Note: the PDK is modified. The flow below ran on ASAP7 with modified .lib files, in which the cells' delays, pin capacitances and power were randomly rescaled. The results are therefore not those of the original ASAP7. The other PDK files (.lef, .gds, wire RC) are unchanged.

**config.mk**
```make
export PLATFORM = asap7
export DESIGN_NAME = latch_bank_flat
export DESIGN_NICKNAME = d
export VERILOG_FILES = /design/src/rtl/latch_bank_pkg.sv /design/src/rtl/latch_bank_if.sv /design/src/rtl/latch_bank_chan.sv /design/src/rtl/latch_bank.sv /design/src/flat_wrapper.sv
export SDC_FILE = /design/constraint.sdc
export NUM_CORES = 1
export LEC_CHECK = 0
export BC_NLDM_LIB_FILES = /design/modified/asap7sc7p5t_AO_RVT_FF_nldm_211120.lib /design/modified/asap7sc7p5t_INVBUF_RVT_FF_nldm_220122.lib /design/modified/asap7sc7p5t_OA_RVT_FF_nldm_211120.lib /design/modified/asap7sc7p5t_SIMPLE_RVT_FF_nldm_211120.lib /design/modified/asap7sc7p5t_SEQ_RVT_FF_nldm_220123.lib
export BUFFER_PORTS_ARGS = -buffer_cell BUFx3_ASAP7_75t_R
export CAP_MARGIN = 5
export CORE_ASPECT_RATIO = 2
export CORE_MARGIN = 1.5
export CORE_UTILIZATION = 32
export CORNER = BC
export DETAILED_ROUTE_END_ITERATION = 10
export SLEW_MARGIN = 20
export SYNTH_ARGS = -nofsm -noshare
export SYNTH_HDL_FRONTEND = slang
export SYNTH_SLANG_ARGS = --single-unit
```
**constraint.sdc**
```tcl
# times in ps, capacitances in fF
create_clock -name clk -period 323 [get_ports clk]
set_clock_uncertainty 15 [all_clocks]
set_input_delay 64.6 -clock clk [delete_from_list [all_inputs] [get_ports clk]]
set_output_delay 64.6 -clock clk [all_outputs]
set_load 0.5 [all_outputs]
```
**src/rtl/latch_bank_pkg.sv**
```systemverilog
// latch_bank shared types and helpers.
// Build option: LATCH_BANK_TRANSPARENT_EN (combinational q while gate open).
package latch_bank_pkg;

    typedef enum logic {
        CLOSED = 1'b0,
        OPEN   = 1'b1
    } gate_state_e;

    function automatic int clog2_min1(input int n);
        return (n <= 2) ? 1 : $clog2(n);
    endfunction

endpackage

```
**src/rtl/latch_bank_if.sv**
```systemverilog
// latch_bank data, gate and history-read bundle.
// Width parameters must match the latch_bank instance.
interface latch_bank_if #(
    parameter int WIDTH    = 4,
    parameter int CHANNELS = 2,
    parameter int DEPTH    = 4
);
    import latch_bank_pkg::*;

    localparam int CHW  = clog2_min1(CHANNELS);
    localparam int SELW = clog2_min1(DEPTH);
    localparam int CNTW = $clog2(DEPTH + 1);

    logic [CHANNELS*WIDTH-1:0] d;
    logic [CHANNELS-1:0]       c;
    logic [CHANNELS*WIDTH-1:0] q;
    logic [CHANNELS-1:0]       closed;
    logic [CHW-1:0]            hist_ch;
    logic [SELW-1:0]           hist_sel;
    logic [WIDTH-1:0]          hist_q;
    logic [CNTW-1:0]           hist_cnt;

    modport master (
        output d, c, hist_ch, hist_sel,
        input  q, closed, hist_q, hist_cnt
    );

    modport slave (
        input  d, c, hist_ch, hist_sel,
        output q, closed, hist_q, hist_cnt
    );

endinterface

```
**src/rtl/latch_bank_chan.sv**
```systemverilog
// One latch channel: held value, gate FSM, close history and count.
// LATCH_BANK_TRANSPARENT_EN makes q follow d while the gate is open.
module latch_bank_chan
    import latch_bank_pkg::*;
#(
    parameter int WIDTH = 4,
    parameter int DEPTH = 4,
    parameter int CNTW  = $clog2(DEPTH + 1)
) (
    input  logic                        clk,
    input  logic                        rst_n,
    input  logic [WIDTH-1:0]            d,
    input  logic                        c,
    output logic [WIDTH-1:0]            q,
    output logic                        closed,
    output logic [DEPTH-1:0][WIDTH-1:0] hist,
    output logic [CNTW-1:0]             cnt
);

    gate_state_e      state;
    gate_state_e      state_nxt;
    logic             load;
    logic             close_evt;
    logic [WIDTH-1:0] held;

    always_ff @(posedge clk or negedge rst_n) begin
        if (!rst_n) state <= CLOSED;
        else        state <= state_nxt;
    end

    always_comb begin
        state_nxt = state;
        load      = 1'b0;
        close_evt = 1'b0;
        unique case (state)
            CLOSED: begin
                if (c) begin
                    state_nxt = OPEN;
                    load      = 1'b1;
                end
            end
            OPEN: begin
                if (c) begin
                    load = 1'b1;
                end else begin
                    state_nxt = CLOSED;
                    close_evt = 1'b1;
                end
            end
        endcase
    end

    // held is the last value loaded while open, so it is what a close logs
    always_ff @(posedge clk or negedge rst_n) begin
        if (!rst_n) begin
            held   <= '0;
            closed <= 1'b0;
            hist   <= '0;
            cnt    <= '0;
        end else begin
            closed <= close_evt;
            if (load) held <= d;
            if (close_evt) begin
                hist <= {hist[DEPTH-2:0], held};
                if (cnt != CNTW'(DEPTH)) cnt <= cnt + 1'b1;
            end
        end
    end

`ifdef LATCH_BANK_TRANSPARENT_EN
    assign q = c ? d : held;
`else
    assign q = held;
`endif

endmodule

```
**src/rtl/latch_bank.sv**
```systemverilog
// Multi-channel gated latch bank with per-channel close history.
// Build option: LATCH_BANK_TRANSPARENT_EN (zero-latency q while open).
module latch_bank
    import latch_bank_pkg::*;
#(
    parameter int WIDTH    = 4,
    parameter int CHANNELS = 2,
    parameter int DEPTH    = 4
) (
    input logic         clk,
    input logic         rst_n,
    latch_bank_if.slave bus
);

    localparam int CNTW = $clog2(DEPTH + 1);

    logic [DEPTH-1:0][WIDTH-1:0] hist_a [CHANNELS];
    logic [CNTW-1:0]             cnt_a  [CHANNELS];
    logic [CHANNELS*WIDTH-1:0]   q_v;
    logic [CHANNELS-1:0]         closed_v;

    for (genvar k = 0; k < CHANNELS; k++) begin : g_chan
        latch_bank_chan #(
            .WIDTH (WIDTH),
            .DEPTH (DEPTH),
            .CNTW  (CNTW)
        ) u_chan (
            .clk    (clk),
            .rst_n  (rst_n),
            .d      (bus.d[k*WIDTH +: WIDTH]),
            .c      (bus.c[k]),
            .q      (q_v[k*WIDTH +: WIDTH]),
            .closed (closed_v[k]),
            .hist   (hist_a[k]),
            .cnt    (cnt_a[k])
        );
    end

    assign bus.q      = q_v;
    assign bus.closed = closed_v;

    // entries at or beyond the count were never logged and read as 0
    always_comb begin
        bus.hist_q   = '0;
        bus.hist_cnt = '0;
        for (int k = 0; k < CHANNELS; k++) begin
            if (int'(bus.hist_ch) == k) begin
                bus.hist_cnt = cnt_a[k];
                for (int i = 0; i < DEPTH; i++) begin
                    if (int'(bus.hist_sel) == i && i < int'(cnt_a[k]))
                        bus.hist_q = hist_a[k][i];
                end
            end
        end
    end

endmodule

```
**src/flat_wrapper.sv**
```systemverilog
// flat-port wrapper written by rule: the top's interface ports become plain ports
module latch_bank_flat import latch_bank_pkg::*;
#(
    parameter int WIDTH    = 4,
    parameter int CHANNELS = 2,
    parameter int DEPTH    = 4
)
  (clk, rst_n, bus_d, bus_c, bus_hist_ch, bus_hist_sel, bus_q, bus_closed, bus_hist_q, bus_hist_cnt);
  latch_bank_if #(.WIDTH(WIDTH), .CHANNELS(CHANNELS), .DEPTH(DEPTH)) bus_i ();
  input logic clk;
  input logic rst_n;
  input wire logic [$bits(bus_i.d)-1:0] bus_d;
  input wire logic [$bits(bus_i.c)-1:0] bus_c;
  input wire logic [$bits(bus_i.hist_ch)-1:0] bus_hist_ch;
  input wire logic [$bits(bus_i.hist_sel)-1:0] bus_hist_sel;
  output wire logic [$bits(bus_i.q)-1:0] bus_q;
  output wire logic [$bits(bus_i.closed)-1:0] bus_closed;
  output wire logic [$bits(bus_i.hist_q)-1:0] bus_hist_q;
  output wire logic [$bits(bus_i.hist_cnt)-1:0] bus_hist_cnt;
  assign bus_i.d = bus_d;
  assign bus_i.c = bus_c;
  assign bus_i.hist_ch = bus_hist_ch;
  assign bus_i.hist_sel = bus_hist_sel;
  assign bus_q = bus_i.q;
  assign bus_closed = bus_i.closed;
  assign bus_hist_q = bus_i.hist_q;
  assign bus_hist_cnt = bus_i.hist_cnt;
  latch_bank #(.WIDTH(WIDTH), .CHANNELS(CHANNELS), .DEPTH(DEPTH)) u_core (.clk(clk), .rst_n(rst_n), .bus(bus_i));
endmodule
```
**asap7_excerpts/config.mk**
```make
# From asap7/config.mk (excerpt)
# A value set with ?= is a default, which the design's own settings replace.
export DONT_USE_CELLS          = *x1p*_ASAP7* *xp*_ASAP7*
export DONT_USE_CELLS          += SDF* ICG*
export MIN_ROUTING_LAYER       ?= M2
export MIN_CLK_ROUTING_LAYER   ?= M4
export MAX_ROUTING_LAYER       ?= M7
```
**asap7_excerpts/tech.lef**
```lef
# From asap7/lef/asap7_tech_1x_201209.lef (excerpt)
LAYER M2
  TYPE ROUTING ;
  DIRECTION HORIZONTAL ;
  WIDTH 0.018 ;
  PITCH 0.045 0.036 ;
END M2
LAYER M3
  TYPE ROUTING ;
  DIRECTION VERTICAL ;
  PITCH 0.036 ;
  WIDTH 0.018 ;
END M3
LAYER M4
  TYPE ROUTING ;
  DIRECTION HORIZONTAL ;
  PITCH 0.048 ;
  WIDTH 0.024 ;
END M4
LAYER M5
  TYPE ROUTING ;
  DIRECTION VERTICAL ;
  PITCH 0.048 ;
  WIDTH 0.024 ;
END M5
LAYER M6
  TYPE ROUTING ;
  DIRECTION HORIZONTAL ;
  PITCH 0.064 ;
  WIDTH 0.032 ;
END M6
LAYER M7
  TYPE ROUTING ;
  DIRECTION VERTICAL ;
  PITCH 0.064 ;
  WIDTH 0.032 ;
  TYPE ROUTING ;
  DIRECTION VERTICAL ;
END M7
# From asap7/lef/asap7sc7p5t_28_R_1x_220121a.lef (excerpt)
SITE asap7sc7p5t
  CLASS CORE ;
  SIZE 0.054 BY 0.270 ;
END asap7sc7p5t
```
**asap7_excerpts/setRC.tcl**
```tcl
# From asap7/setRC.tcl (excerpt)
# Resistance in kohm and capacitance in fF, per um of wire. Final timing uses extracted values instead.
set_layer_rc -layer M2 -resistance 4.62311E-02 -capacitance 1.84542E-01
set_layer_rc -layer M3 -resistance 3.63251E-02 -capacitance 1.53955E-01
set_layer_rc -layer M4 -resistance 2.03083E-02 -capacitance 1.89434E-01
set_layer_rc -layer M5 -resistance 1.93005E-02 -capacitance 1.71593E-01
set_layer_rc -layer M6 -resistance 1.18619E-02 -capacitance 1.76146E-01
set_layer_rc -layer M7 -resistance 1.25311E-02 -capacitance 1.47030E-01
set_wire_rc -signal -resistance 3.23151E-02 -capacitance 1.73323E-01
set_wire_rc -clock -resistance 5.13971E-02 -capacitance 1.44549E-01
```
**asap7_excerpts/modified/cells.lib**
```liberty
/* modified .lib (not the original values) */
/* Excerpt of the modified library that the flow read. Cells: for some kinds of gate, the type with
   the most instances after synthesis of the first run. It also covers part of the worst setup path
   after synthesis of the first run. Some of that path's arcs have their delay table, with only the
   index points near the path's slews and loads. Of an arc's conditions, only those that set its
   delay on the path are kept. The other tables are samples, cut to their first index points. All
   files have the units and conditions of the first. Everything else is left out. */
/* /design/modified/asap7sc7p5t_AO_RVT_FF_nldm_211120.lib (modified) */
library (asap7sc7p5t_AO_RVT_FF_nldm_211120) {
  delay_model : table_lookup;
  capacitive_load_unit (1,ff);
  leakage_power_unit : "1pW";
  time_unit : "1ps";
  voltage_unit : "1V";
  input_threshold_pct_fall : 50;
  input_threshold_pct_rise : 50;
  nom_voltage : 0.77;
  output_threshold_pct_fall : 50;
  output_threshold_pct_rise : 50;
  slew_lower_threshold_pct_fall : 10;
  slew_lower_threshold_pct_rise : 10;
  slew_upper_threshold_pct_fall : 90;
  slew_upper_threshold_pct_rise : 90;
  lu_table_template (delay_template_7x7_x1) {
    variable_1 : input_net_transition;
    variable_2 : total_output_net_capacitance;
  }
  cell (AO21x1_ASAP7_75t_R) {
    area : 0.08748;
    leakage_power () {
      value : 95.1375;
    }
    pin (Y) {
      direction : output;
      function : "(A1 * A2) + (B)";
      max_capacitance : 46.08;
    }
    pin (A1) {
      direction : input;
      capacitance : 0.79981;
      rise_capacitance : 0.79981;
      fall_capacitance : 0.78896;
    }
    pin (A2) {
      direction : input;
      capacitance : 0.818083;
      rise_capacitance : 0.818083;
      fall_capacitance : 0.817861;
    }
    pin (B) {
      direction : input;
      capacitance : 0.818457;
      rise_capacitance : 0.808595;
      fall_capacitance : 0.818457;
    }
  }
  cell (AO222x2_ASAP7_75t_R) {
    area : 0.17496;
    pin (Y) {
      direction : output;
      function : "(A1 * A2) + (B1 * B2) + (C1 * C2)";
      max_capacitance : 92.16;
      timing () {
        related_pin : "B1";
        timing_sense : positive_unate;
        timing_type : combinational;
        when : "(A1 * !A2 * B2 * C1 * !C2)";
        cell_fall (delay_template_7x7_x1) {
          index_1 ("20, 40, 80");
          index_2 ("1.44, 2.88, 5.76");
          values ( \
            "48.0596, 52.6236, 59.8935", \
            "54.6652, 59.2278, 66.4966", \
            "65.3196, 70.0742, 77.5967" \
          );
        }
      }
    }
    pin (A1) {
      direction : input;
      capacitance : 0.789492;
      rise_capacitance : 0.779499;
      fall_capacitance : 0.789492;
    }
    pin (A2) {
      direction : input;
      capacitance : 0.745459;
      rise_capacitance : 0.745459;
      fall_capacitance : 0.745273;
    }
    pin (B1) {
      direction : input;
      capacitance : 0.784543;
      rise_capacitance : 0.775411;
      fall_capacitance : 0.784543;
    }
    pin (B2) {
      direction : input;
      capacitance : 0.724672;
      rise_capacitance : 0.724672;
      fall_capacitance : 0.723522;
    }
    pin (C1) {
      direction : input;
      capacitance : 0.841548;
      rise_capacitance : 0.841548;
      fall_capacitance : 0.841414;
    }
    pin (C2) {
      direction : input;
      capacitance : 0.786065;
      rise_capacitance : 0.786065;
      fall_capacitance : 0.776811;
    }
  }
  cell (AO32x1_ASAP7_75t_R) {
    area : 0.11664;
    pin (Y) {
      direction : output;
      function : "(A1 * A2 * A3) + (B1 * B2)";
      max_capacitance : 46.08;
      timing () {
        related_pin : "A2";
        timing_sense : positive_unate;
        timing_type : combinational;
        when : "(A1 * A3 * B1 * !B2)";
        cell_fall (delay_template_7x7_x1) {
          index_1 ("5, 10, 20");
          index_2 ("0.72, 1.44, 2.88");
          values ( \
            "29.7563, 33.3418, 39.344", \
            "31.4531, 35.0433, 41.0549", \
            "34.8293, 38.409, 44.3784" \
          );
        }
      }
    }
    pin (A1) {
      direction : input;
      capacitance : 0.717154;
      rise_capacitance : 0.710833;
      fall_capacitance : 0.717154;
    }
    pin (A2) {
      direction : input;
      capacitance : 0.605961;
      rise_capacitance : 0.605961;
      fall_capacitance : 0.601641;
    }
    pin (A3) {
      direction : input;
      capacitance : 0.667508;
      rise_capacitance : 0.667508;
      fall_capacitance : 0.662843;
    }
    pin (B1) {
      direction : input;
      capacitance : 0.626823;
      rise_capacitance : 0.625855;
      fall_capacitance : 0.626823;
    }
    pin (B2) {
      direction : input;
      capacitance : 0.571585;
      rise_capacitance : 0.571585;
      fall_capacitance : 0.564962;
    }
  }
}
/* /design/modified/asap7sc7p5t_INVBUF_RVT_FF_nldm_220122.lib (modified) */
library (asap7sc7p5t_INVBUF_RVT_FF_nldm_211120) {
  lu_table_template (delay_template_7x7_x1) {
    variable_1 : input_net_transition;
    variable_2 : total_output_net_capacitance;
  }
  cell (BUFx6f_ASAP7_75t_R) {
    area : 0.1458;
    leakage_power () {
      value : 187.87;
    }
    pin (Y) {
      direction : output;
      function : "A";
      max_capacitance : 184.32;
      timing () {
        related_pin : "A";
        timing_sense : positive_unate;
        timing_type : combinational;
        cell_rise (delay_template_7x7_x1) {
          index_1 ("5, 10, 20");
          index_2 ("2.88, 5.76, 11.52");
          values ( \
            "12.4094, 14.2949, 17.5555", \
            "14.1583, 16.0343, 19.2666", \
            "16.9723, 18.8701, 22.1164" \
          );
        }
      }
    }
    pin (A) {
      direction : input;
      capacitance : 1.63979;
      rise_capacitance : 1.63979;
      fall_capacitance : 1.63543;
    }
  }
  cell (INVx1_ASAP7_75t_R) {
    area : 0.04374;
    leakage_power () {
      value : 29.6807;
    }
    pin (Y) {
      direction : output;
      function : "!A";
      max_capacitance : 46.08;
      timing () {
        related_pin : "A";
        timing_sense : negative_unate;
        timing_type : combinational;
        cell_rise (delay_template_7x7_x1) {
          index_1 ("5, 10");
          index_2 ("0.72, 1.44, 2.88");
          values ( \
            "5.66287, 7.81609, 12.0325", \
            "7.27438, 9.64965, 13.847" \
          );
        }
      }
    }
    pin (A) {
      direction : input;
      capacitance : 0.936691;
      rise_capacitance : 0.936639;
      fall_capacitance : 0.936691;
    }
  }
}
/* /design/modified/asap7sc7p5t_OA_RVT_FF_nldm_211120.lib (modified) */
library (asap7sc7p5t_OA_RVT_FF_nldm_211120) {
  lu_table_template (delay_template_7x7_x1) {
    variable_1 : input_net_transition;
    variable_2 : total_output_net_capacitance;
  }
  power_lut_template (power_template_7x7_x1) {
    variable_1 : input_transition_time;
    variable_2 : total_output_net_capacitance;
  }
  cell (OA21x2_ASAP7_75t_R) {
    area : 0.10206;
    leakage_power () {
      value : 81.6912;
    }
    pin (Y) {
      direction : output;
      function : "(A1 * B) + (A2 * B)";
      max_capacitance : 92.16;
      timing () {
        related_pin : "A2";
        timing_sense : positive_unate;
        timing_type : combinational;
        cell_rise (delay_template_7x7_x1) {
          index_1 ("40, 80");
          index_2 ("1.44, 2.88, 5.76");
          values ( \
            "35.4948, 39.4965, 46.3287", \
            "43.1029, 47.1708, 54.0232" \
          );
        }
      }
      internal_power () {
        related_pin : "B";
        when : "(!A1 * A2)";
        rise_power (power_template_7x7_x1) {
          index_1 ("5, 10, 20");
          index_2 ("1.44, 2.88, 5.76");
          values ( \
            "0.247632, 0.259092, 0.271862", \
            "0.240903, 0.251602, 0.265051", \
            "0.235479, 0.243135, 0.247852" \
          );
        }
      }
    }
    pin (A1) {
      direction : input;
      capacitance : 0.791497;
      rise_capacitance : 0.780954;
      fall_capacitance : 0.791497;
    }
    pin (A2) {
      direction : input;
      capacitance : 0.830067;
      rise_capacitance : 0.830067;
      fall_capacitance : 0.829979;
    }
    pin (B) {
      direction : input;
      capacitance : 0.814491;
      rise_capacitance : 0.814491;
      fall_capacitance : 0.805443;
    }
  }
}
/* /design/modified/asap7sc7p5t_SIMPLE_RVT_FF_nldm_211120.lib (modified) */
library (asap7sc7p5t_SIMPLE_RVT_FF_nldm_250407) {
  lu_table_template (delay_template_7x7) {
    variable_1 : input_net_transition;
    variable_2 : total_output_net_capacitance;
  }
  power_lut_template (power_template_7x7) {
    variable_1 : input_transition_time;
    variable_2 : total_output_net_capacitance;
  }
  cell (AND3x1_ASAP7_75t_R) {
    area : 0.08748;
    cell_leakage_power : 58.6789;
    leakage_power () {
      value : 58.6789;
    }
    pin (Y) {
      direction : output;
      function : "(A * B * C)";
      max_capacitance : 46.08;
      timing () {
        related_pin : "A";
        timing_sense : positive_unate;
        timing_type : combinational;
        cell_rise (delay_template_7x7) {
          index_1 ("5, 10, 20");
          index_2 ("0.72, 1.44");
          values ( \
            "16.1947, 18.8268", \
            "17.4858, 20.1032", \
            "20.0451, 22.6762" \
          );
        }
      }
    }
    pin (A) {
      direction : input;
      capacitance : 0.95385;
      rise_capacitance : 0.952536;
      fall_capacitance : 0.95385;
    }
    pin (B) {
      direction : input;
      capacitance : 0.894173;
      rise_capacitance : 0.894173;
      fall_capacitance : 0.877863;
    }
    pin (C) {
      direction : input;
      capacitance : 0.942309;
      rise_capacitance : 0.942309;
      fall_capacitance : 0.924878;
    }
  }
  cell (NAND2x1_ASAP7_75t_R) {
    area : 0.08748;
    cell_leakage_power : 64.2601;
    leakage_power () {
      value : 64.2601;
    }
    pin (Y) {
      direction : output;
      function : "(!A) + (!B)";
      max_capacitance : 46.08;
      timing () {
        related_pin : "A";
        timing_sense : negative_unate;
        timing_type : combinational;
        cell_rise (delay_template_7x7) {
          index_1 ("5, 10");
          index_2 ("0.72, 1.44, 2.88");
          values ( \
            "6.9019, 8.68391, 12.1479", \
            "8.36064, 10.1533, 13.6409" \
          );
        }
      }
      internal_power () {
        related_pin : "B";
        rise_power (power_template_7x7) {
          index_1 ("5, 10, 20");
          index_2 ("0.72, 1.44");
          values ( \
            "0.189064, 0.206708", \
            "0.172438, 0.187746", \
            "0.16656, 0.175718" \
          );
        }
      }
    }
    pin (A) {
      direction : input;
      capacitance : 1.52136;
      rise_capacitance : 1.52136;
      fall_capacitance : 1.47389;
    }
    pin (B) {
      direction : input;
      capacitance : 1.52358;
      rise_capacitance : 1.52131;
      fall_capacitance : 1.52358;
    }
  }
  cell (NOR2x1_ASAP7_75t_R) {
    area : 0.08748;
    cell_leakage_power : 39.9094;
    leakage_power () {
      value : 39.9094;
    }
    pin (Y) {
      direction : output;
      function : "(!A * !B)";
      max_capacitance : 46.08;
    }
    pin (A) {
      direction : input;
      capacitance : 1.35091;
      rise_capacitance : 1.30541;
      fall_capacitance : 1.35091;
    }
    pin (B) {
      direction : input;
      capacitance : 1.3692;
      rise_capacitance : 1.3692;
      fall_capacitance : 1.36677;
    }
  }
  cell (NOR2x2_ASAP7_75t_R) {
    area : 0.1458;
    pin (Y) {
      direction : output;
      function : "(!A * !B)";
      max_capacitance : 92.16;
      timing () {
        related_pin : "B";
        timing_sense : negative_unate;
        timing_type : combinational;
        cell_fall (delay_template_7x7) {
          index_1 ("10, 20, 40, 80");
          index_2 ("1.44, 2.88, 5.76");
          values ( \
            "11.3151, 14.4232, 19.9575", \
            "14.0279, 18.1382, 24.7225", \
            "17.6576, 23.0007, 31.6087", \
            "22.4862, 29.505, 40.8561" \
          );
        }
      }
    }
    pin (A) {
      direction : input;
      capacitance : 2.6143;
      rise_capacitance : 2.52809;
      fall_capacitance : 2.6143;
    }
    pin (B) {
      direction : input;
      capacitance : 2.76096;
      rise_capacitance : 2.76096;
      fall_capacitance : 2.75573;
    }
  }
  cell (OR3x1_ASAP7_75t_R) {
    area : 0.08748;
    cell_leakage_power : 74.2628;
    leakage_power () {
      value : 74.2628;
    }
    pin (Y) {
      direction : output;
      function : "(A) + (B) + (C)";
      max_capacitance : 46.08;
      timing () {
        related_pin : "A";
        timing_sense : positive_unate;
        timing_type : combinational;
        cell_rise (delay_template_7x7) {
          index_1 ("5, 10");
          index_2 ("0.72, 1.44, 2.88");
          values ( \
            "14.7786, 17.8578, 23.6294", \
            "16.8605, 19.9436, 25.7262" \
          );
        }
      }
    }
    pin (A) {
      direction : input;
      capacitance : 0.751749;
      rise_capacitance : 0.751749;
      fall_capacitance : 0.750337;
    }
    pin (B) {
      direction : input;
      capacitance : 0.705165;
      rise_capacitance : 0.691679;
      fall_capacitance : 0.705165;
    }
    pin (C) {
      direction : input;
      capacitance : 0.743208;
      rise_capacitance : 0.728137;
      fall_capacitance : 0.743208;
    }
  }
  cell (TIEHIx1_ASAP7_75t_R) {
    area : 0.04374;
    cell_leakage_power : 0.518908;
    leakage_power () {
      value : 0.518908;
    }
    pin (H) {
      direction : output;
      function : "1";
    }
  }
  cell (XNOR2x2_ASAP7_75t_R) {
    area : 0.16038;
    cell_leakage_power : 109.599;
    leakage_power () {
      value : 109.599;
    }
    pin (Y) {
      direction : output;
      function : "(A * B) + (!A * !B)";
      max_capacitance : 92.16;
      timing () {
        related_pin : "A";
        timing_sense : non_unate;
        timing_type : combinational;
        cell_rise (delay_template_7x7) {
          index_1 ("5, 10");
          index_2 ("1.44, 2.88");
          values ( \
            "18.4544, 20.4724", \
            "19.4827, 21.5055" \
          );
        }
      }
    }
    pin (A) {
      direction : input;
      capacitance : 1.33116;
      rise_capacitance : 1.32327;
      fall_capacitance : 1.33116;
    }
    pin (B) {
      direction : input;
      capacitance : 1.24764;
      rise_capacitance : 1.24764;
      fall_capacitance : 1.12941;
    }
  }
}
/* /design/modified/asap7sc7p5t_SEQ_RVT_FF_nldm_220123.lib (modified) */
library (asap7sc7p5t_SEQ_RVT_FF_nldm_220123) {
  lu_table_template (delay_template_7x7) {
    variable_1 : input_net_transition;
    variable_2 : total_output_net_capacitance;
  }
  power_lut_template (passive_power_template_7x1) {
    variable_1 : input_transition_time;
  }
  cell (DFFASRHQNx1_ASAP7_75t_R) {
    area : 0.37908;
    leakage_power () {
      value : 221.178;
    }
    pin (QN) {
      direction : output;
      function : "IQN";
      max_capacitance : 46.08;
      timing () {
        related_pin : "CLK";
        timing_sense : non_unate;
        timing_type : rising_edge;
        cell_rise (delay_template_7x7) {
          index_1 ("5, 10");
          index_2 ("5.76, 11.52");
          values ( \
            "94.0521, 121.71", \
            "96.6158, 124.336" \
          );
        }
      }
    }
    pin (CLK) {
      direction : input;
      capacitance : 0.568562;
      rise_capacitance : 0.568562;
      fall_capacitance : 0.568343;
      internal_power () {
        when : "(!D * !RESETN * !SETN * !QN)";
        rise_power (passive_power_template_7x1) {
          index_1 ("5, 10, 20");
          values ( \
            "0.284325, 0.280211, 0.276226" \
          );
        }
      }
    }
    pin (D) {
      direction : input;
      capacitance : 0.704475;
      rise_capacitance : 0.704475;
      fall_capacitance : 0.701177;
    }
    pin (RESETN) {
      direction : input;
      capacitance : 0.907287;
      rise_capacitance : 0.907287;
      fall_capacitance : 0.904342;
    }
    pin (SETN) {
      direction : input;
      capacitance : 1.31584;
      rise_capacitance : 1.31318;
      fall_capacitance : 1.31584;
    }
    ff (IQN,IQNN) {
      clear : "!SETN";
      clocked_on : "CLK";
      next_state : "!D";
      preset : "!RESETN";
    }
  }
}
```
(results with the modified .lib)
Yosys cells after proc, flatten, opt, wreduce, memory -nomap -nowiden

Index checks and enable logic that the tools add are counted.

Equality and inequality tests: 5
Shift operators: 0
Bitwise gates (word level): 0
Multiply operators: 0
Multiplexer cells: 17
Div/mod/pow operators: 0
$add $sub $neg: 2
Reductions and logical operators: 11
Order comparisons: 8

Operators by type and width:

| operator                                             | number |
|---|---|
| two-way mux 4 bit                                    | 10 |
| < comparator 1 x 3 -> 1 bit (first input constant)   | 4 |
| < comparator 2 x 3 -> 1 bit (first input constant)   | 4 |
| logical AND 1 bit                                    | 8 |
| adder 3 x 1 -> 3 bit (second input constant)         | 2 |
| two-way mux 1 bit                                    | 6 |
| inequality test 3 bit (second input constant)        | 2 |
| equality test 2 bit (second input constant)          | 2 |
| AND reduction 2 bit                                  | 2 |
| two-way mux 3 bit                                    | 1 |
| equality test 2 x 1 -> 1 bit (second input constant) | 1 |
| logical NOT 2 bit                                    | 1 |

Bits in writable memories: 0
Input bits: 15
Register bits after elaboration: 50
Memory bits (read-only): 0
Memories kept: 0
Latch bits: 0
Output and inout port bits: 17

Longest topological paths before layout

Gate-level depths: netlist of the first run.

Word-level depth: 12
Depth in mapped cells: 7
Mapped depth without buffers: 4

By module

From an unflattened synthesis of the first run, not the netlist that was laid out.

Cells, all modules: 262
Area, all modules: 37.995 um^2

Modules (own cells, without submodules):

| module          | area an instance (um^2) | cells an instance | sequential area each (um^2) | instances |
|---|---|---|---|---|
| latch_bank_chan | 16.096                  | 102               | 9.477                       | 2 |
| latch_bank      | 5.803                   | 58                | 0.000                       | 1 |

Worst setup path before layout of the first run

No wires, ideal clock.

Path kind: flip-flop to output port
From: reg u_core.g_chan[1].u_chan.cnt[1]
To: out bus_hist_q[0]
Required time: 243.4 ps
Cell stages (with the launch flop): 5
Arrival: 238.6 ps
Setup slack: 4.8 ps
Path through: DFFASRHQNx1 -> OA21x2 -> NOR2x2 -> AO222x2 -> AO32x1

Longest elaborated chain between the ends: 7
Elaborated cells on any way between the ends: 13

Ends and longest elaborated chain:

| element                        | RTL line              | source |
|---|---|---|
| start: declaration             | latch_bank_chan.sv:17 | `output logic [CNTW-1:0] cnt` |
| start signal: assignment       | latch_bank_chan.sv:65 | `if (cnt != CNTW'(DEPTH)) cnt <= cnt + 1'b1;` |
| < comparator 1 x 3 -> 1 bit    | latch_bank.sv:50      | `if (int'(bus.hist_sel) == i && i < int'(cnt_a[k]))` |
| logical AND 1 bit              | latch_bank.sv:50      |  |
| two-way mux 4 bit (3 in a row) | latch_bank.sv:50      |  |
| two-way mux 4 bit (*)          | latch_bank.sv:50      |  |
| two-way mux 4 bit (*)          | latch_bank.sv:47      | `if (int'(bus.hist_ch) == k) begin` |
| end: declaration               | flat_wrapper.sv:18    | `output wire logic [$bits(bus_i.hist_q)-1:0] bus_hist_q;` |

Every way passes the cells marked *; elsewhere a longest branch is shown, timed or not.

Final worst setup path of the first run

From: reg u_core.g_chan[0].u_chan.cnt[2]
To: out bus_hist_q[2]

Longest elaborated chain between the ends: 12
Elaborated cells on any way between the ends: 18

Ends and longest elaborated chain:

| element                        | RTL line |
|---|---|
| start: declaration             | latch_bank_chan.sv:17 |
| start signal: assignment       | latch_bank_chan.sv:65 |
| < comparator 1 x 3 -> 1 bit    | latch_bank.sv:50 |
| logical AND 1 bit              | latch_bank.sv:50 |
| two-way mux 4 bit (3 in a row) | latch_bank.sv:50 |
| two-way mux 4 bit (*)          | latch_bank.sv:50 |
| two-way mux 4 bit (*)          | latch_bank.sv:47 |
| two-way mux 4 bit (4 in a row) | latch_bank.sv:50 |
| two-way mux 4 bit (*)          | latch_bank.sv:47 |

Marks and branches as above.

Use of the excerpt's cells after synthesis of the first run

Instances and area:

| library cell                 | number | total area (um^2) |
|---|---|---|
| DFFASRHQNx1                  | 50     | 18.954 |
| NAND2x1                      | 43     | 3.762 |
| INVx1                        | 43     | 1.881 |
| OA21x2                       | 39     | 3.980 |
| OR3x1                        | 10     | 0.875 |
| NOR2x1                       | 9      | 0.787 |
| AO21x1                       | 8      | 0.700 |
| BUFx6f                       | 6      | 0.875 |
| AND3x1                       | 5      | 0.437 |
| AO222x2                      | 4      | 0.700 |
| XNOR2x2                      | 4      | 0.642 |
| AO32x1                       | 4      | 0.467 |
| NOR2x2                       | 2      | 0.292 |
| TIEHIx1                      | 1      | 0.044 |
| types not in the excerpt (9) | 33     | 3.324 |
| total                        | 261    | 37.718 |

Cell delays on the worst setup path before layout of the first run

No wires, ideal clock.

Path kind: flip-flop to output port
Launch clock arrival: 0.0 ps

Arcs:

| library cell | pins      | edge in and out | slew at the input (ps) | load (fF) | cell delay (ps) |
|---|---|---|---|---|---|
| DFFASRHQNx1  | CLK -> QN | rise -> rise    | 0.0                    | 5.97      | 92.5 |
| OA21x2       | A2 -> Y   | rise -> rise    | 75.7                   | 2.76      | 46.0 |
| NOR2x2       | B -> Y    | rise -> fall    | 21.6                   | 3.14      | 19.1 |
| AO222x2      | B1 -> Y   | fall -> fall    | 32.3                   | 0.60      | 49.5 |
| AO32x1       | A2 -> Y   | fall -> fall    | 13.3                   | 0.50      | 31.5 |

Arrival: 238.6 ps
Required time: 243.4 ps
Setup slack: 4.8 ps

(results with the modified .lib)
==> reports/qor.csv, run 1 <==
stage,metric,value,unit
synthesis,ys_ff_latch,50,
die,start_util,32.8,%
die,io_pins,32,
finish,layout-drive-gt1-share,32.8,%
clocking,cts_setup_buffers,0,
detailed_routing,drtIter0Drc,78,
detailed_routing,drt_wl_total,701,um
detailed_routing,routedWlPerCell,1.52,um
placement,dp_hpwl,543,um
die,die_w,10.7,um
run_status,violations,negative setup slack,
synthesis,synth_compound_area_share,19.5,%
setup_path,arrival,303,ps
detailed_routing,first_pass_iters,4,
power,power_density,16700,mW/mm^2
sta,rsz0062_at_grt,true,
sta,slew_headroom,50.1,%
detailed_routing,antenna_left,0,
setup_path,start_kind,flip-flop,
detailed_routing,vias,2396,
power,vdd_ir_drop_max,3900,uV
synthesis,syn_area_per_cell,0.145,um^2
synthesis,synth_comb_area_leader,compound AO/OA/AOI/OAI gates,
clocking,cts_made_buffers,5,
detailed_routing,wl_m3,403,um
finish,nFillCells,622,
finish,syn_to_final_growth,23.3,%
placement,place_inst,450,
finish,num_antenna_cells,0,
synthesis,synth_top_area_cell,DFFASRHQNx1,
synthesis,yosysSeqAreaShare,50.3,%
detailed_routing,routed_via_density,5.21,
synthesis,synthTopCellsByArea,"DFFASRHQNx1 50%, OA21x2 11%, NAND2x1 10%",
detailed_routing,routed.top_layer,M5,
setup_path,worst-path-max-fanout,4,
synthesis,synth_xor_area_share,1.70,%
synthesis,yosysTopAreaCellShare,50.3,%
flow_run,cap_violations,0,
grt,grt_pass1_vias,2405,
finish,final_cell_mix,"50 x DFFASRHQNx1, 50 x TIEHIx1, 45 x BUFx3",
setup_path,crit_type,reg2out,
sta,finalCriticalPeriod,382,ps
setup_path,crit_required,243,ps
synthesis,synthAdderAreaFrac,0,%
synthesis,yosysUniqueCellTypes,23,
grt,grt_pass1_wl,1.13,mm
detailed_routing,drcViolationCount,0,
placement,pre_cts_ws,-1.79,ps
sta,holdWs,5.50,ps
min_path,min_path_type,in2reg,
grt,grt_usage,4.58,%
sta,finalCritPeriodShare,118,%
clocking,path_clk_slew,24,ps
clocking,cts_root_buffer,BUFx4,
sta,hold_viol,0,
synthesis,netlist_instances,261,
clocking,cts_sinks,50,
grt,grt_overflow,0,
synthesis,ys_warn_count,1,
finish,nets,363,
placement,placement.io_buffers,31,
power,total_power,777,uW
sta,setup-violations-final,4,
detailed_routing,wl_m2,223,um
die,rows,56,
grt,grt_max_degree,51,
clocking,tritoncts,done,
sta,final.setup.worst_slack,-59.2,ps
synthesis,syn_area,37.7,um^2
detailed_routing,dr_wl_m4,39,um
run_status,status,"complete, but fails checks",
die,die_h,18.4,um
sta,drv_slew,0,
die,dieArea,196,um^2
clocking,clk_latency,50,ps
synthesis,synth-simple-area-share,18.3,%
die,core_area,115,um^2
sta,max_freq,2.62,GHz
placement,place.gp.congestion,0.572,
power,p_leak,0.0199,uW
setup_path,critPathCaptureType,primary output,
clocking,cts.path.max_buffers,2,
clocking,htree_levels,2,
sta,tns,-233,ps
sta,tightest_slew,160,ps
finish,finalNonFillerCells,460,
## cell families after synthesis
logic type	count (synthesis)
other	1
flip-flops	50
AO/OA/AOI/OAI	68
XOR/XNOR	4
buffers and inverters	62
AND/OR/NAND/NOR	76
## registers in the layout, indices dropped and copies added, names as in the netlist
name	count
u_core.g_chan.u_chan.hist	32
u_core.g_chan.u_chan.q	8
u_core.g_chan.u_chan.cnt	6
u_core.g_chan.u_chan.closed	2
u_core.g_chan.u_chan.state	2
## report_power, final
group	internal (uW)	switching (uW)	leakage, uW
clock network	92.7	80.7	0.000603
registers	229	43.5	0.00707
logic	171	161	0.0122
## final timing paths
path	from	to	slack [ps]	cells after the start
max	u_core.g_chan[0].u_chan.cnt[2]	bus_hist_q[2]	-59	5
min	bus_d[7]	u_core.g_chan[1].u_chan.q[3]	6	2
min in group asynchronous	rst_n	u_core.g_chan[0].u_chan.q[3]	6	2
max in group asynchronous	rst_n	u_core.g_chan[1].u_chan.hist[5]	239	2
max reg2reg	u_core.g_chan[1].u_chan.state	u_core.g_chan[1].u_chan.cnt[0]	73	4
min reg2reg	u_core.g_chan[0].u_chan.hist[3]	u_core.g_chan[0].u_chan.hist[7]	63	2
## layer usage
metal / track usage (%) / up-vias
M7: 0 / -
M4: 1.24 / 27
M5: 2.47 / 0
M6: 0 / 0
M1: - / 960
M3: 10.3 / 83
M2: 8.17 / 1326
## critical path, stage by stage (launching register included)
cell,delay [ps]
DFFASRHQNx1,85
OAI21x1,29
OA211x2,54
OR3x1,33
AO32x1,36
BUFx3,16
## Yosys cell counts
cell and instances:
DFFASRHQNx1 50, INVx1 43, NAND2x1 43, OA21x2 39, OR3x1 10, NOR2x1 9
AO21x1 8, BUFx3 6, BUFx6f 6, OA211x2 6, AND3x1 5, BUFx2 5
AND4x1 4, AO222x2 4, AO32x1 4, AOI21x1 4, XNOR2x2 4, OAI21x1 3
INVx4 2, NOR2x2 2, OR2x2 2, NAND3x1 1, TIEHIx1 1
## metrics by stage
step                utilization (%)  instance area (um^2)
finish                         40.4                  46.5
global route                   40.4                  46.5
CTS                            40.4                  46.5
detailed placement             39.3                  45.3
global placement               39.3                  45.3
floorplan                         -                  39.9
## cell type report
| class | count | area (um^2) | share of cell area [%] |
|---|---|---|---|
| Sequential cell | 50 | 19.0 | 40.8 |
| Multi-Input combinational cell | 148 | 14.9 | 32.0 |
| Timing Repair Buffer | 48 | 4.16 | 8.94 |
| Tap cell | 112 | 3.27 | 7.02 |
| Tie cell | 50 | 2.19 | 4.70 |
| Inverter | 45 | 2.06 | 4.42 |
| Clock buffer | 7 | 0.977 | 2.10 |
## what timing repair did
item                                    in CTS  in global routing
gates resized for setup                      0                  0
hold buffers                                 3                  0
endpoints found under the setup margin       4                  4
endpoints found under the hold margin       12                  0
Note: power is estimated with default switching activity, not from simulation.
==> run 2, diff against run 1 <==
--- a/config.mk
+++ b/config.mk
@@ -16,4 +16,6 @@
 export SLEW_MARGIN = 20
 export SYNTH_ARGS = -nofsm -noshare
 export SYNTH_HDL_FRONTEND = slang
+export SYNTH_HIERARCHICAL = 1
+export SYNTH_MINIMUM_KEEP_SIZE = 0
 export SYNTH_SLANG_ARGS = --single-unit
(results with the modified .lib)
==> reports/qor.csv, run 2 <==
stage,metric,value,unit
power,power.switching,274,uW
synthesis,synthTopCellsByArea,"DFFASRHQNx1 50%, OA21x2 10%, NAND2x1 7.8%",
detailed_routing,routed_via_density,5.21,
detailed_routing,wl_m2,244,um
finish,final_common_cell,BUFx3,
placement,place.gp.congestion,0.553,
min_path,min_path_type,in2reg,
sta,finalCritPeriodShare,124,%
placement,dp_hpwl,541,um
run_status,status,"complete, but fails checks",
finish,nFillCells,625,
synthesis,synth_top_area_cell,DFFASRHQNx1,
synthesis,yosysSeqAreaShare,49.9,%
finish,final_cell_mix,"51 x BUFx3, 50 x INVx1, 50 x DFFASRHQNx1, 50 x TIEHIx1, 38 x OA21x2",
power,vdd_ir_drop_max,3360,uV
setup_path,crit_required,243,ps
finish,nets,379,
placement,placement.io_buffers,31,
grt,grt_pass1_wl,1.13,mm
clocking,cts_sinks,50,
setup_path,r2r-start,u_core/g_chan[1].u_chan/state,
sta,max_freq,2.50,GHz
sta,tightest_slew,154,ps
synthesis,syn_area_per_cell,0.145,um^2
detailed_routing,routedWlPerCell,1.48,um
setup_path,worst-path-max-fanout,4,
power,p_leak,0.0214,uW
synthesis,netlist_instances,262,
synthesis,yosysUniqueCellTypes,23,
power,p_seq_share,34.9,%
setup_path,start_kind,flip-flop,
sta,rsz0062_at_grt,true,
run_status,violations,negative setup slack,
clocking,tritoncts,done,
die,dieArea,197,um^2
setup_path,r2r-end,u_core/g_chan[1].u_chan/hist[4],
sta,slew_headroom,51.9,%
power,power_density,16200,mW/mm^2
detailed_routing,drt_wl_total,705,um
clocking,clk_latency,50,ps
clocking,cts_root_buffer,BUFx4,
finish,largest_register_ffs,32,
min_path,hold_end,u_core/g_chan[1].u_chan/q[1],
sta,setup-violations-final,4,
die,die_w,10.7,um
die,core_area,116,um^2
setup_path,worstRegToRegCells,4,
synthesis,yosysTopAreaCellShare,49.9,%
sta,drv_slew,0,
sta,final.setup.worst_slack,-77.5,ps
setup_path,arrival,321,ps
grt,grt_overflow,0,
detailed_routing,antenna_left,0,
clocking,cts_made_buffers,5,
power,switching_share,35.8,%
detailed_routing,drcViolationCount,0,
synthesis,syn_area,38.0,um^2
setup_path,critPathCaptureType,primary output,
clocking,path_clk_slew,23,ps
finish,seqCellArea,19.0,um^2
detailed_routing,first_pass_iters,4,
die,start_util,32.8,%
detailed_routing,vias,2481,
synthesis,ys_warn_count,35,
sta,hold_viol,0,
synthesis,ys.flop_type,DFFASRHQNx1,
detailed_routing,dr_wl_m4,31,um
finish,syn_to_final_growth,24.4,%
die,rows,56,
power,p_int,490,uW
sta,finalCriticalPeriod,400,ps
finish,multiInputGateArea,14.8,um^2
grt,grt_max_degree,51,
min_path,min_path_cells,2,
die,die_h,18.4,um
min_path,worstHoldStart,bus_d[5],
power,p_comb_share,48.2,%
setup_path,crit_type,reg2out,
finish,layout-drive-gt1-share,36.5,%
detailed_routing,drtIter0Drc,43,
power,total_power,764,uW
finish,num_antenna_cells,0,
placement,pre_cts_ws,-22.0,ps
grt,grt_pass1_vias,2409,
detailed_routing,wl_m3,391,um
synthesis,synth_commonest_cells,"50 x DFFASRHQNx1, 50 x INVx1, 38 x OA21x2",
clocking,cts.path.max_buffers,2,
synthesis,ys_ff_latch,50,
grt,grt_usage,4.51,%
die,io_pins,32,
power,clkPwrFrac,16.8,%
finish,regMostFlops,u_core/g_chan.u_chan/hist,
flow_run,cap_violations,0,
setup_path,r2r_slack,61,ps
clocking,htree_levels,2,
synthesis,async_flop_share,100,%
[run 2: kinds of logic after synthesis]
| kind of cell | synth area share (%) |
|---|---|
| other cells | 0.230 |
| simple gates | 18.8 |
| flops | 49.9 |
| xor+xnor | 1.69 |
| compound gates | 18.6 |
| buf+inv | 10.8 |
[run 2: final cells by class]
cell class,instances,share of cell area (%)
Clock buffer,7,1.39
Tap cell,112,6.91
Timing Repair Buffer,57,10.8
Tie cell,50,4.63
Inverter,51,4.78
Multi-Input combinational cell,149,31.4
Sequential cell,50,40.1
[run 2: power groups by stage]
stage                     registers (uW)  logic [uW]  clock network (uW)
after floorplan                      276         231                   0
after CTS                            268         357                 133
after global placement               272         344                   0
final                                267         369                 128
after global routing                 270         383                 138
after detailed placement             273         345                   0
[run 2: critical path, cell delays in order (launching register included)]
cell	delay, ps
DFFASRHQNx1	79
INVx1	22
OA211x2	49
AO32x1	40
OR3x1	31
AO32x1	34
BUFx3	16
[run 2: worst max path at each step]
stage,from,to,slack [ps],cells past startpoint
6_report,u_core/g_chan[0].u_chan/cnt[2],bus_hist_q[2],-77,6
5_1_grt,u_core/g_chan[0].u_chan/cnt[1],bus_hist_q[1],-86,6
4_1_cts,u_core/g_chan[0].u_chan/cnt[2],bus_hist_q[3],-78,6
3_5_place_dp,u_core/g_chan[0].u_chan/cnt[1],bus_hist_q[1],-22,6
3_3_place_gp,u_core/g_chan[0].u_chan/cnt[1],bus_hist_q[1],-18,6
2_1_floorplan,u_core/g_chan[0].u_chan/cnt[2],bus_hist_q[2],-11,5
[run 2: what timing repair did]
item / 4_1_cts / 5_1_grt
setup buffers: 2 / 3
gates resized for setup: 0 / 0
pin swaps: 1 / 1
hold buffers: 3 / 0
endpoints found under the hold margin: 3 / 0
setup endpoints to repair: 4 / 4
[run 2: layer usage]
layer  track usage, %  share of wire (%)  up-vias
M1                  -                  -      985
M2               8.14                 35     1386
M3               10.1                 55       83
M4               1.41                4.4       27
M5               2.14                5.4        0
M6                  0                  0        0
M7                  0                  0        -
[run 2: per-stage QoR]
stage	hold WS, ps	setup TNS (ps)	util, %	cells	instance area [um^2]
finish	6.25	-308	40.8	476	47.3
global route	3.38	-344	40.8	476	47.3
CTS	4.61	-309	40.6	473	47.0
detailed placement	58.0	-85.5	39.7	461	46.0
global placement	57.8	-70.0	39.7	461	46.0
floorplan	21.2	-41.9	-	310	40.1
==> run 3, diff against run 2 <==
--- a/config.mk
+++ b/config.mk
@@ -8,11 +8,14 @@
 export BC_NLDM_LIB_FILES = /design/modified/asap7sc7p5t_AO_RVT_FF_nldm_211120.lib /design/modified/asap7sc7p5t_INVBUF_RVT_FF_nldm_220122.lib /design/modified/asap7sc7p5t_OA_RVT_FF_nldm_211120.lib /design/modified/asap7sc7p5t_SIMPLE_RVT_FF_nldm_211120.lib /design/modified/asap7sc7p5t_SEQ_RVT_FF_nldm_220123.lib
 export BUFFER_PORTS_ARGS = -buffer_cell BUFx3_ASAP7_75t_R
 export CAP_MARGIN = 5
+export CELL_PAD_IN_SITES_DETAIL_PLACEMENT = 1
+export CELL_PAD_IN_SITES_GLOBAL_PLACEMENT = 1
 export CORE_ASPECT_RATIO = 2
 export CORE_MARGIN = 1.5
 export CORE_UTILIZATION = 32
 export CORNER = BC
 export DETAILED_ROUTE_END_ITERATION = 10
+export PLACE_DENSITY_LB_ADDON = 0.1
 export SLEW_MARGIN = 20
 export SYNTH_ARGS = -nofsm -noshare
 export SYNTH_HDL_FRONTEND = slang
(results with the modified .lib)
==> reports/qor.csv, run 3 (synthesized netlist as in run 2, its figures left out) <==
stage,metric,value,unit
detailed_routing,routed_via_density,5.18,
sta,max_freq,2.46,GHz
die,core_area,116,um^2
die,io_pins,32,
clocking,path_clk_slew,27,ps
min_path,min_path_cells,2,
sta,setup-violations-final,4,
grt,m2_usage,8.33,%
placement,dp_hpwl,610,um
grt,gr-max-usage-layer,M3,
power,p_leak,0.0216,uW
grt,grt_usage,5.00,%
sta,hold_viol,0,
setup_path,cp.depth,6,
finish,largest_register_ffs,32,
setup_path,r2r-end,u_core/g_chan[0].u_chan/hist[8],
setup_path,r2r-start,u_core/g_chan[0].u_chan/state,
grt,grt_pass1_wl,1.24,mm
power,clkPwrFrac,20.6,%
clocking,cts_sinks,50,
setup_path,arrival,328,ps
finish,syn_to_final_growth,24.8,%
setup_path,r2r_slack,51,ps
placement,placement.io_buffers,31,
power,power.switching,287,uW
run_status,violations,negative setup slack,
sta,tns,-333,ps
detailed_routing,vias,2466,
sta,slew_headroom,53.9,%
power,vdd_ir_drop_max,4100,uV
setup_path,cpMaxStageDelayCell,DFFASRHQNx1,
setup_path,crit_chain,INVx1 -> OR3x2 -> AO32x1 -> OR3x1 -> AO32x1 -> BUFx3,
sta,finalCritPeriodShare,126,%
finish,regMostFlops,u_core/g_chan.u_chan/hist,
sta,drv_slew,0,
grt,m4_usage,1.16,%
detailed_routing,antenna_left,0,
detailed_routing,first_pass_iters,2,
setup_path,crit_required,243,ps
finish,num_antenna_cells,0,
setup_path,worst-path-max-fanout,4,
power,p_seq_share,34.1,%
finish,seqCellArea,19.0,um^2
clocking,cts.path.max_buffers,2,
setup_path,worstRegToRegCells,4,
finish,multiInputGateArea,14.9,um^2
power,power_density,16700,mW/mm^2
grt,grt_overflow,0,
power,switching_share,36.4,%
clocking,clk_latency,52,ps
finish,layout-drive-gt1-share,36.8,%
setup_path,start_kind,flip-flop,
clocking,htree_levels,2,
placement,pre_cts_ws,-33.9,ps
min_path,worstHoldStart,bus_d[4],
clocking,cts_made_buffers,5,
grt,grtUsagem3,12.4,%
setup_path,critPathCaptureType,primary output,
grt,grt_pass1_vias,2537,
clocking,cts_root_buffer,BUFx4,
detailed_routing,drt_wl_total,773,um
power,p_int,502,uW
sta,finalCriticalPeriod,407,ps
flow_run,cap_violations,0,
die,die_w,10.7,um
setup_path,crit_type,reg2out,
setup_path,cpMostUsedCell,AO32x1,
detailed_routing,drcViolationCount,0,
finish,nets,378,
setup_path,slowest_delay,91,ps
setup_path,crit_family,flip-flops,
finish,final_common_cell,BUFx3,
sta,rsz0062_at_grt,true,
run_status,status,"complete, but fails checks",
die,die_h,18.4,um
detailed_routing,routedWlPerCell,1.62,um
power,p_comb_share,45.3,%
finish,final_cell_mix,"51 x BUFx3, 50 x INVx1, 50 x DFFASRHQNx1, 50 x TIEHIx1, 38 x OA21x2",
finish,nFillCells,758,
min_path,hold_end,u_core/g_chan[1].u_chan/q[0],
sta,tightest_slew,148,ps
die,dieArea,197,um^2
detailed_routing,drtIter0Drc,33,
placement,place.gp.congestion,0.518,
sta,final.setup.worst_slack,-84.2,ps
clocking,tritoncts,done,
die,rows,56,
grt,grt_max_degree,51,
setup_path,path_buf_inv,2,
die,start_util,32.8,%
min_path,min_path_type,in2reg,
## run 3: changes by cell type in the layout (fill, tap and decap cells not counted), sizes merged
cell,change
BUF,-2
INV,+2
## run 3: worst max path at each step
stage | start | endpoint | slack [ps]
4_1_cts | u_core/g_chan[0].u_chan/cnt[0] | bus_hist_q[2] | -98
3_3_place_gp | u_core/g_chan[0].u_chan/cnt[0] | bus_hist_q[2] | -32
5_1_grt | u_core/g_chan[0].u_chan/cnt[0] | bus_hist_q[3] | -94
6_report | u_core/g_chan[0].u_chan/cnt[0] | bus_hist_q[3] | -84
3_5_place_dp | u_core/g_chan[0].u_chan/cnt[0] | bus_hist_q[2] | -34
2_1_floorplan | u_core/g_chan[0].u_chan/cnt[2] | bus_hist_q[2] | -11
## run 3: what timing repair did
| action | CTS | global route |
|---|---|---|
| hold buffers | 3 | 0 |
| endpoints found under the hold margin | 14 | 0 |
| resized for setup | 0 | 1 |
| setup endpoints to repair | 4 | 4 |
| setup buffers | 0 | 2 |
| pin swaps | 1 | 2 |
## run 3: power groups by stage
stage / clock, uW / sequential [uW] / combinational, uW
CTS: 166 / 270 / 354
global route: 171 / 273 / 375
finish: 163 / 269 / 358
detailed placement: 0 / 275 / 352
global placement: 0 / 275 / 351
floorplan: 0 / 276 / 231
## run 3: final cells by class
| class | instances | share of cell area (%) |
|---|---|---|
| flip-flops and latches | 50 | 40.0 |
| multi-input cells | 149 | 31.3 |
| repair buffers | 56 | 10.5 |
| well taps | 112 | 6.89 |
| inverters | 51 | 4.77 |
| tie cells | 50 | 4.61 |
| clock buffers | 6 | 1.57 |
| clock inverters | 2 | 0.338 |
## run 3: per-stage QoR
stage | cells | instance area (um^2) | hold WS [ps] | power, uW | utilization, %
finish | 476 | 47.4 | 2.70 | 790 | 40.9
global route | 476 | 47.4 | 0.146 | 819 | 40.9
CTS | 474 | 47.2 | 1.45 | 791 | 40.7
detailed placement | 463 | 46.1 | 57.9 | 628 | 39.8
global placement | 463 | 46.1 | 57.5 | 626 | 39.8
floorplan | 310 | 40.1 | 21.2 | 508 | -
## run 3: layer usage
metal | part of all wire [%] | vias up | wire length, um
M1 | - | 984 | -
M2 | 32 | 1387 | 249
M3 | 61 | 71 | 469
M4 | 3.2 | 24 | 25
M5 | 3.8 | 0 | 29
M6 | 0 | 0 | 0
M7 | 0 | - | 0
## run 3: worst reg2reg max path: stages (launching register included)
cell and delay (ps):
DFFASRHQNx1 91, NOR2x2 54, BUFx6f 42, NAND2x1 24, OA21x2 28
